**config.mk**
```make
export PLATFORM = ihp-sg13g2
export DESIGN_NAME = kronos_dmem_ctrl
export DESIGN_NICKNAME = d
export VERILOG_FILES = /design/src/rtl/kronos_types.sv /design/src/rtl/kronos_dmem_wbuf.sv /design/src/rtl/kronos_dmem_ctrl.sv
export SDC_FILE = /design/constraint.sdc
export NUM_CORES = 1
export LEC_CHECK = 0
export BUFFER_PORTS_ARGS = -buffer_cell sg13g2_buf_2
export CAP_MARGIN = 20
export CORE_UTILIZATION = 47
export DETAILED_ROUTE_END_ITERATION = 10
export PLACE_DENSITY = 0.88
export SLEW_MARGIN = 20
export SYNTH_ARGS = -nofsm -noshare
export SYNTH_HDL_FRONTEND = slang
export SYNTH_SLANG_ARGS = --single-unit
```
**constraint.sdc**
```tcl
create_clock -name clk -period 3.3 [get_ports clk]
set_input_delay 0.66 -clock clk [delete_from_list [all_inputs] [get_ports clk]]
set_output_delay 0.66 -clock clk [all_outputs]
set_load 0.01 [all_outputs]
```
**src/rtl/kronos_types.sv**
```systemverilog
// Shared types for the Kronos data-memory controller: FSM state encoding
// and the registered request payload.
package kronos_types;

    typedef enum logic [1:0] {
        IDLE,
        ACCESS,
        RESP
    } state_t;

    typedef struct packed {
        logic [31:0] addr;
        logic [31:0] wdata;
        logic [3:0]  mask;
        logic        wr_en;
    } dmem_req_t;

endpackage

```
**src/rtl/kronos_dmem_wbuf.sv**
```systemverilog
// One-entry posted write buffer for the Kronos data-memory controller.
// Only instantiated when KRONOS_DMEM_WBUF_EN is defined.
module kronos_dmem_wbuf #(
    parameter int AW = 10
) (
    input  logic          clk,
    input  logic          rst,
    input  logic          load,
    input  logic          drain,
    input  logic [AW-1:0] addr,
    input  logic [31:0]   wdata,
    input  logic [3:0]    mask,
    output logic          valid,
    output logic [AW-1:0] entry_addr,
    output logic [31:0]   entry_wdata,
    output logic [3:0]    entry_mask
);

    always_ff @(posedge clk or posedge rst) begin
        if (rst) begin
            valid       <= 1'b0;
            entry_addr  <= '0;
            entry_wdata <= '0;
            entry_mask  <= '0;
        end else if (load) begin
            valid       <= 1'b1;
            entry_addr  <= addr;
            entry_wdata <= wdata;
            entry_mask  <= mask;
        end else if (drain) begin
            valid <= 1'b0;
        end
    end

endmodule

```
**src/rtl/kronos_dmem_ctrl.sv**
```systemverilog
// Kronos data-memory controller: IDLE/ACCESS/RESP handshake onto a single-port
// SRAM. Define KRONOS_DMEM_WBUF_EN to add a one-entry posted write buffer.
module kronos_dmem_ctrl
    import kronos_types::*;
#(
    parameter int DEPTH = 1024,
    parameter int AW    = $clog2(DEPTH)
) (
    input  logic          clk,
    input  logic          rst,
    input  logic [31:0]   data_addr,
    input  logic [31:0]   data_wr_data,
    input  logic [3:0]    data_wr_mask,
    input  logic          data_wr_en,
    input  logic          data_req,
    output logic [31:0]   data_rd_data,
    output logic          data_ack,
    output logic          data_err,
    output logic [AW-1:0] sram_addr,
    output logic [31:0]   sram_wdata,
    output logic [3:0]    sram_wr_mask,
    output logic          sram_wr_en,
    output logic          sram_en,
    input  logic [31:0]   sram_rdata
);

    state_t    state, state_nxt;
    dmem_req_t req_q;
    logic      oor_q;
    logic      accept;
    logic      req_oor;
    logic      unused_addr_bits;

    assign req_oor          = |data_addr[31:AW+2];
    assign unused_addr_bits = ^{req_q.addr[31:AW+2], req_q.addr[1:0], data_addr[1:0]};

`ifdef KRONOS_DMEM_WBUF_EN
    logic          wbuf_load;
    logic          wbuf_drain;
    logic          wbuf_valid;
    logic [AW-1:0] wbuf_addr;
    logic [31:0]   wbuf_wdata;
    logic [3:0]    wbuf_mask;

    kronos_dmem_wbuf #(
        .AW(AW)
    ) u_wbuf (
        .clk         (clk),
        .rst         (rst),
        .load        (wbuf_load),
        .drain       (wbuf_drain),
        .addr        (data_addr[AW+1:2]),
        .wdata       (data_wr_data),
        .mask        (data_wr_mask),
        .valid       (wbuf_valid),
        .entry_addr  (wbuf_addr),
        .entry_wdata (wbuf_wdata),
        .entry_mask  (wbuf_mask)
    );
`endif

    always_ff @(posedge clk or posedge rst) begin
        if (rst) begin
            state <= IDLE;
            req_q <= '0;
            oor_q <= 1'b0;
        end else begin
            state <= state_nxt;
            if (accept) begin
                req_q.addr  <= data_addr;
                req_q.wdata <= data_wr_data;
                req_q.mask  <= data_wr_mask;
                req_q.wr_en <= data_wr_en;
                oor_q       <= req_oor;
            end
        end
    end

    always_comb begin
        state_nxt    = state;
        accept       = 1'b0;
        sram_en      = 1'b0;
        sram_wr_en   = 1'b0;
        sram_addr    = req_q.addr[AW+1:2];
        sram_wdata   = req_q.wdata;
        sram_wr_mask = req_q.mask;
        data_ack     = 1'b0;
        data_err     = 1'b0;
        data_rd_data = '0;
`ifdef KRONOS_DMEM_WBUF_EN
        wbuf_load    = 1'b0;
        wbuf_drain   = 1'b0;
`endif
        unique case (state)
            IDLE: begin
`ifdef KRONOS_DMEM_WBUF_EN
                // A pending posted store owns the SRAM this cycle; any request
                // waits one cycle so a following load sees the drained data.
                if (wbuf_valid) begin
                    wbuf_drain   = 1'b1;
                    sram_en      = 1'b1;
                    sram_wr_en   = 1'b1;
                    sram_addr    = wbuf_addr;
                    sram_wdata   = wbuf_wdata;
                    sram_wr_mask = wbuf_mask;
                end else if (data_req) begin
                    accept = 1'b1;
                    if (data_wr_en && !req_oor) begin
                        wbuf_load = 1'b1;
                        state_nxt = RESP;
                    end else begin
                        state_nxt = ACCESS;
                    end
                end
`else
                if (data_req) begin
                    accept    = 1'b1;
                    state_nxt = ACCESS;
                end
`endif
            end
            ACCESS: begin
                sram_en    = !oor_q;
                sram_wr_en = !oor_q && req_q.wr_en;
                state_nxt  = RESP;
            end
            RESP: begin
                data_ack     = 1'b1;
                data_err     = oor_q;
                data_rd_data = (oor_q || req_q.wr_en) ? 32'h0 : sram_rdata;
                state_nxt    = IDLE;
            end
            default: state_nxt = IDLE;
        endcase
    end

endmodule
```
# After elaboration in Yosys (flattened, before gate mapping)
# Cells that the tools add are included.
dict set report op_classes {
  reduce_logical 5
  n_eq_ne 3
  muxes 10
}
# operator count
set op_table {}
lappend op_table {{$mux W32} 2}
lappend op_table {{$reduce_or A20 Y1} 1}
lappend op_table {{$mux W1} 6}
lappend op_table {{$pmux W2 S2} 1}
lappend op_table {{$eq A2 B1 Y1 const B} 1}
lappend op_table {{$eq A2 B2 Y1 const B} 1}
lappend op_table {{$logic_not A2 Y1} 1}
lappend op_table {{$mux W2} 1}
lappend op_table {{$ne A2 B2 Y1 const B} 1}
lappend op_table {{$logic_and A1 B1 Y1} 1}
lappend op_table {{$logic_not A1 Y1} 1}
lappend op_table {{$logic_or A1 B1 Y1} 1}
dict set report word_totals {
  ff_bits 52
  word_cells 24
  inputBits 104
  output_inout_bits 82
}

# Logic depth before layout (Yosys ltp)
# Gate-level depths: netlist of run 1.
dict set report depth {
  depth_word 3
  ltp_mapped 6
  depth_no_buf 3
}

# Worst setup path after synthesis of run 1
# No wires, ideal clock.
dict set report synth_timing {
  kind {input to output}
  start {input sram_rdata[0]}
  end {output data_rd_data[0]}
  setup_slack_ns 1.894
  stages 1
  required_time_ns 2.640
  arrival_time_ns 0.746
  cell_sequence {and2_1}
}
dict set report synth_via {
  elab_chain_len 2
}
# element line_no
set synth_rtl {}
lappend synth_rtl {{from (decl)} kronos_dmem_ctrl.sv:24} ;# input logic [31:0] sram_rdata
lappend synth_rtl {{$mux W32} kronos_dmem_ctrl.sv:130} ;# data_rd_data = (oor_q || req_q.wr_en) ? 32'h0 : sram_rdata;
lappend synth_rtl {{$mux W32} kronos_dmem_ctrl.sv:94} ;# unique case (state)
lappend synth_rtl {{to (decl)} kronos_dmem_ctrl.sv:16} ;# output logic [31:0] data_rd_data,
# No other way between the ends.

# Final worst setup path of run 1
dict set report layout_timing {
  start {register state[1]}
  end {output data_rd_data[27]}
}
dict set report layout_via {
  elab_chain_len 2
}
# element line_no
set layout_rtl {}
lappend layout_rtl {{from (decl)} kronos_dmem_ctrl.sv:27} ;# state_t state, state_nxt;
lappend layout_rtl {{from (signal assigned)} kronos_dmem_ctrl.sv:68} ;# state <= state_nxt;
lappend layout_rtl {{$eq A2 B2 Y1} kronos_dmem_ctrl.sv:94}
lappend layout_rtl {{$mux W32} kronos_dmem_ctrl.sv:94}
# No other way between the ends.

==> results of run 1 <==
-- per-stage QoR --
step                cells  total power [W]
global route          365         0.001676
global placement      350         0.001377
detailed placement    350         0.001388
finish                365         0.001604
CTS                   365         0.001621
floorplan             204         0.001281
-- critical path, cell delays in order (launching register included) --
cell and delay (ps):
dfrbpq_1 200, nor2b_1 170, and2_1 170, buf_1 160
buf_1 170, and2_1 120, buf_2 80
-- final cells by class --
class | instances | area, um^2 | area share
Inverter | 1 | 5.443 | 0.0009458
Clock inverter | 6 | 32.66 | 0.005675
Multi-Input combinational cell | 97 | 1337 | 0.2323
Timing Repair Buffer | 202 | 1800 | 0.3127
Sequential cell | 50 | 2449 | 0.4256
Clock buffer | 9 | 130.6 | 0.02270
-- cell usage in the layout, fill, tap and decap left out --
cell type    n
a21oi_1      2
and2_1      35
and2_2       1
and3_1       1
and4_1       1
buf_1       18
buf_2      184
buf_4        9
dfrbpq_1    50
inv_1        7
mux2_1      41
mux2_2       6
nor2_1       1
nor2_2       1
nor2b_1      3
nor4_1       5
-- flip-flops by register name, summed over array words and instances (netlist names) --
name / flops
sram_addr: 10
state: 2
sram_wdata: 32
oor_q: 1
sram_wr_mask: 4
req_q: 1
-- report_power, final --
part	internal [W]	switching [W]	total, W
sequential	0.000999	0.0000490	0.00105
clock	0.000106	0.000127	0.000233
combinational	0.000198	0.000124	0.000322
-- cells by family (layout without fill, tap and decap cells) --
| kind of cell | count (synthesis) | count (layout) | share of synthesized area |
|---|---|---|---|
| compound gates | 2 | 2 | 0.004098 |
| mux | 47 | 47 | 0.1951 |
| simple gates | 48 | 48 | 0.1029 |
| flops | 50 | 50 | 0.5533 |
| buf+inv | 57 | 218 | 0.1447 |
-- routing by layer --
layer   vias to the layer above  routed length [um]  global-route usage
Metal1                      988                   -                   -
Metal4                        0                  38                   0
Metal2                      757                5019              0.1786
Metal3                       12                5138              0.1371
Metal5                        -                   0                   0
-- worst max path at each step --
stage	end	slack, ps
4_1_cts	data_rd_data[27]	1310
5_1_grt	data_rd_data[9]	1180
6_report	data_rd_data[27]	1330
3_5_place_dp	sram_addr[9]	1460
2_1_floorplan	oor_q	1560
3_3_place_gp	sram_addr[9]	1470
==> results.md, run 1 <==
* Critical path launch point: state[1]
* TritonRoute pass-1 iters at 4
* Final setup vio count at 0
* CP endpoint kind: output pin
* Worst slack, placed at around 1500 ps
* Most used DFF post-synth: dfrbpq_1
* Max_slew headroom at 0.9067
* Seq/Total Area, Yosys at 0.5533
* Max Slew Vio Count at 0
* Setup TNS at 0 ps
* Tap cells at 0
* Effective utilization at floorplan at 0.4856
* Total gr overflow at 0
* # nets final at 465
* CTS Hold Buffers Added at 0
* First DRT Iteration DRCs at a little under 60
* Hold path cells at 1
* Clock H-tree levels at 3
* Synth top area cells: dfrbpq_1 55%, mux2_1 17%, buf_1 7.5%, and2_1 7.2%, buf_8 3.7%
* Min cycle time layout at 1966 ps
* Clk_skew at 3.495 ps
* Die extent in y at 132.1 um
* Max-cap violations at 0
* Startpoint Class: register
* # diodes at 0
* Top-count cell post-synth: dfrbpq_1
* Unrepaired setup endpoints after global routing: no
* Syn_nets at just over 300
* Leak pwr at 252.0 nW
* Period utilization at 0.5958
* Total CTS buffers at 9
* CTS tree: built
* Clock transition at path regs at 50 ps
* CP max FO at 8
* Initial antenna violation count at 0
* Via count at 1757
* Critical R2R Capture: sram_addr[9]
* Outcome: completed
* Cell Area, Synth at between 4000 and 5000 um^2
* Hold crit path type: register to register
* RD Place Congestion at between 0.5 and 0.6
* Max VDD drop at 3.994 mV
* Chip width at 132.1 um
* Core ar. at 9117 um^2
* CP required at 2640 ps
* Root buf cell: buf_4
* Mapped Avg Cell Area at around 22 um^2
* Placed cell areas at 5592 um^2
* Post-Route WL at 10.20 mm
* Peak Freq at between 500 and 600 MHz
* Max-fanout violation count at 0
* Power per cell area at 278.7 nW/um^2
* Number of gates resized after CTS at 0
* Die area at 17440 um^2
* Hold Crit Start: state[1]
* Syn-to-layout area delta at 30.00%
* Row cnt at 25
* Synth top area share at 0.5533
* R2R Setup Slk at 1900 ps
* Synth cell count leaders: 50 x dfrbpq_1, 46 x buf_1, 41 x mux2_1, 35 x and2_1, 7 x buf_8
* Worst Reg-to-Reg Cells at 6
* PnR worst setup slack at 1334 ps
* Hpwl dp at 8.945 mm
* GRT Util Overall at 0.07781
* # IOs at approximately 190
* Crit path DAT at 1310 ps
* Dominant cell type by area after synthesis: dfrbpq_1
* Worst Path Class, Setup: register to output pin
* Setup Fix Bufs, Post-CTS at 0
* Vias in the first global route at 1927
* Worst-Skew Late Latency at roughly 230 ps
* # DRC at 0
* # clock sinks at 50
* Final hold violations at 0
* Worst Max-Slew Pin Slew at approximately 230 ps
* Final design utilization at 0.6312
* Final instance area at roughly 5800 um^2
* Pin count of the biggest net entering global routing at 9
* Wirelength per Cell at 27.93 um
* DR vias/cell at around 4.8
* #FFs+latches synth at 50
* Post-DRT Antenna Nets at 0
* Worst Hold End: state[1]
* Fill cells at 460
* Share of cells above drive strength 1 at 0.5507
* CTS max path bufs at 2
* RR Startpoint: state[0]
* Synthesis Warnings at 1
* Port Buf Inserts at around 180
* Mapped Cells at 204
* First-pass GRT wire length at 14.46 mm
* Hold WS at about 280 ps
* Unique cell type count in the Yosys netlist at 16
No activity file was read; power rests on OpenSTA's default activity.
==> run 2, diff against run 1 <==
- CORE_UTILIZATION: 47 -> 39
- PLACE_DENSITY: 0.88 -> 0.77
- clock period: 3.3 -> 1.8 ns (I/O delays scaled with it)
==> run 2 against run 1 <==
Power up 84%. Sequential power grew 83%. Design area increased by 0.28%. First-iteration DRC count rose by 41%. Routed wire length rose by 3.6%. Sequential share of layout area decreased by 0.12 points. Hold slack improved by 6.1 ps. Combinational power up 86%. Via count up 3.7%. Cell count rose by 0.27%. Critical path type unchanged. Critical endpoint is now data_rd_data[5]. Largest cell class unchanged.
==> results.md, run 2 (same netlist as run 1, synthesis figures left out) <==
* Outcome: completed
* Clk_skew at 2.269 ps (-1.226 ps)
* Worst slack, placed at 433.2 ps (-1023 ps)
* Row cnt at 27 (+8.0%)
* Chip width at 141.5 um (+7.2%)
* Setup TNS at 0 ps (unchanged)
* Most common cell after layout, fill and taps aside: buf_2
* Clock H-tree levels at 3 (unchanged)
* Wirelength per Cell at 28.85 um (+3.3%)
* Worst-Skew Late Latency at 230 ps (about the same)
* # clock sinks at 50 (unchanged)
* Hold WS at 290.1 ps (+6.150 ps)
* Min cycle time layout at 1621 ps
* GRT Util Overall at 0.07113 (-0.006679)
* CTS Hold Buffers Added at 0 (unchanged)
* # diodes at 0 (unchanged)
* Via count at 1822 (+3.7%)
* Worst Path Class, Setup: register to output pin
* Placed cell areas at 5608 um^2 (+0.29%)
* Final setup vio count at 0 (unchanged)
* Period utilization at 0.9006
* First DRT Iteration DRCs at 83 (+41%)
* # DRC at 0 (unchanged)
* DR vias/cell at 4.978 (+3.4%)
* Die area at 20040 um^2 (+15%)
* Root buf cell: buf_4
* Peak Freq at a little over 600 MHz
* RD Place Congestion at 0.5597 (-3.6%)
* Power per cell area at 510.1 nW/um^2 (+83%)
* CTS max path bufs at 2 (unchanged)
* First-pass GRT wire length at 15.13 mm (+4.7%)
* Final hold violations at 0 (unchanged)
* Total CTS buffers at 9 (unchanged)
* Metal4 wire length at 110 um (+190%)
* Max_slew headroom at 0.9103 (+0.003604)
* Total gr overflow at 0 (unchanged)
* Share of cells above drive strength 1 at 0.5628 (+0.01216)
* Max-cap violations at 0 (unchanged)
* Fill cells at 631 (+37%)
* Hpwl dp at 9.167 mm (+2.5%)
* Max-fanout violation count at 0 (unchanged)
* Die extent in y at 141.5 um (+7.2%)
* Max VDD drop at 5.652 mV (+42%)
* Max reg flops at 32 (unchanged)
* Number of gates resized after CTS at 0 (unchanged)
* Syn-to-layout area delta at 30.37%
* Leak pwr at 351.4 nW (+39%)
* Worst Max-Slew Pin Slew at 225.0 ps (-9.036 ps)
* Setup Fix Bufs, Post-CTS at 0 (unchanged)
* TritonRoute pass-1 iters at 4 (unchanged)
* CP required at 1440 ps (-1200 ps)
* Startpoint Class: register
* CTS tree: built
* Most frequent cells in the layout: 189 x buf_2, 50 x dfrbpq_1, 41 x mux2_1, 35 x and2_1, 14 x buf_1
* Core ar. at 10830 um^2 (+19%)
* # nets final at 466 (+0.22%)
* Clock transition at path regs at 50 ps (about the same)
* Pin count of the biggest net entering global routing at 9 (unchanged)
* PnR worst setup slack at 178.9 ps (-1155 ps)
* Initial antenna violation count at 0 (unchanged)
* Crit path DAT at 1260 ps (-50 ps)
* Post-DRT Antenna Nets at 0 (unchanged)
* Post-Route WL at 10.56 mm (+3.6%)
* # IOs at 186 (unchanged)
* Unrepaired setup endpoints after global routing: no
* Wire length on Metal3 at 5.569 mm (+8.4%)
* CP endpoint kind: output pin
* Max Slew Vio Count at 0 (unchanged)
* Effective utilization at floorplan at 0.4089 (-0.07666)
* Port Buf Inserts at 183 (unchanged)
* Vias in the first global route at 2024 (+5.0%)
* Hold crit path type: register to register
* CP max FO at 8 (unchanged)
* Tap cells at 0 (unchanged)
* WL Metal2 at 4.880 mm (-2.8%)
* Final instance area at 5772 um^2 (+0.28%)
==> run 2: area by class of cell <==
type / instances / area [um^2] / share of cell area
flip-flops and latches: 50 / 2449 / 0.4244
clock buffers: 9 / 130.6 / 0.02263
inverters: 1 / 5.443 / 0.0009431
multi-input cells: 97 / 1337 / 0.2317
clock inverters: 6 / 32.66 / 0.005659
repair buffers: 203 / 1816 / 0.3147
==> run 2: where the power goes <==
part,switching [W],internal [W]
Combinational,0.000233,0.000365
Sequential,0.0000868,0.00183
Clock,0.000232,0.000194
==> run 2: final timing paths <==
path | start | endpoint | slack, ps | cells after the start
worst max-delay path | state[1] | data_rd_data[5] | 180 | 6
worst min-delay path | state[1] | state[1] | 290 | 1
worst max register to register | state[0] | sram_addr[5] | 710 | 5
worst min register to register | state[1] | state[1] | 290 | 1
max in group asynchronous | rst | sram_wdata[16] | 830 | 5
min in group asynchronous | rst | sram_addr[4] | 460 | 2
==> run 2: metrics by stage <==
stage / util / cells / power, W
2_1_floorplan: - / 204 / 0.002349
4_1_cts: 0.5331 / 366 / 0.002981
3_5_place_dp: 0.5180 / 351 / 0.002549
5_1_grt: 0.5331 / 366 / 0.003090
3_3_place_gp: 0.5173 / 350 / 0.002534
6_report: 0.5331 / 366 / 0.002944
==> run 2: per-layer routing <==
| layer | global-route usage | share of wire |
|---|---|---|
| Metal2 | 0.1599 | 0.46 |
| Metal4 | 0 | 0.010 |
| Metal3 | 0.1276 | 0.53 |
| Metal5 | 0 | 0 |
==> run 2: worst max-delay path: stages, from the launching register on <==
cell      delay (ps)
dfrbpq_1         200
nor2b_1          150
and2_1           150
buf_1            150
buf_1            170
and2_1           120
buf_2             80
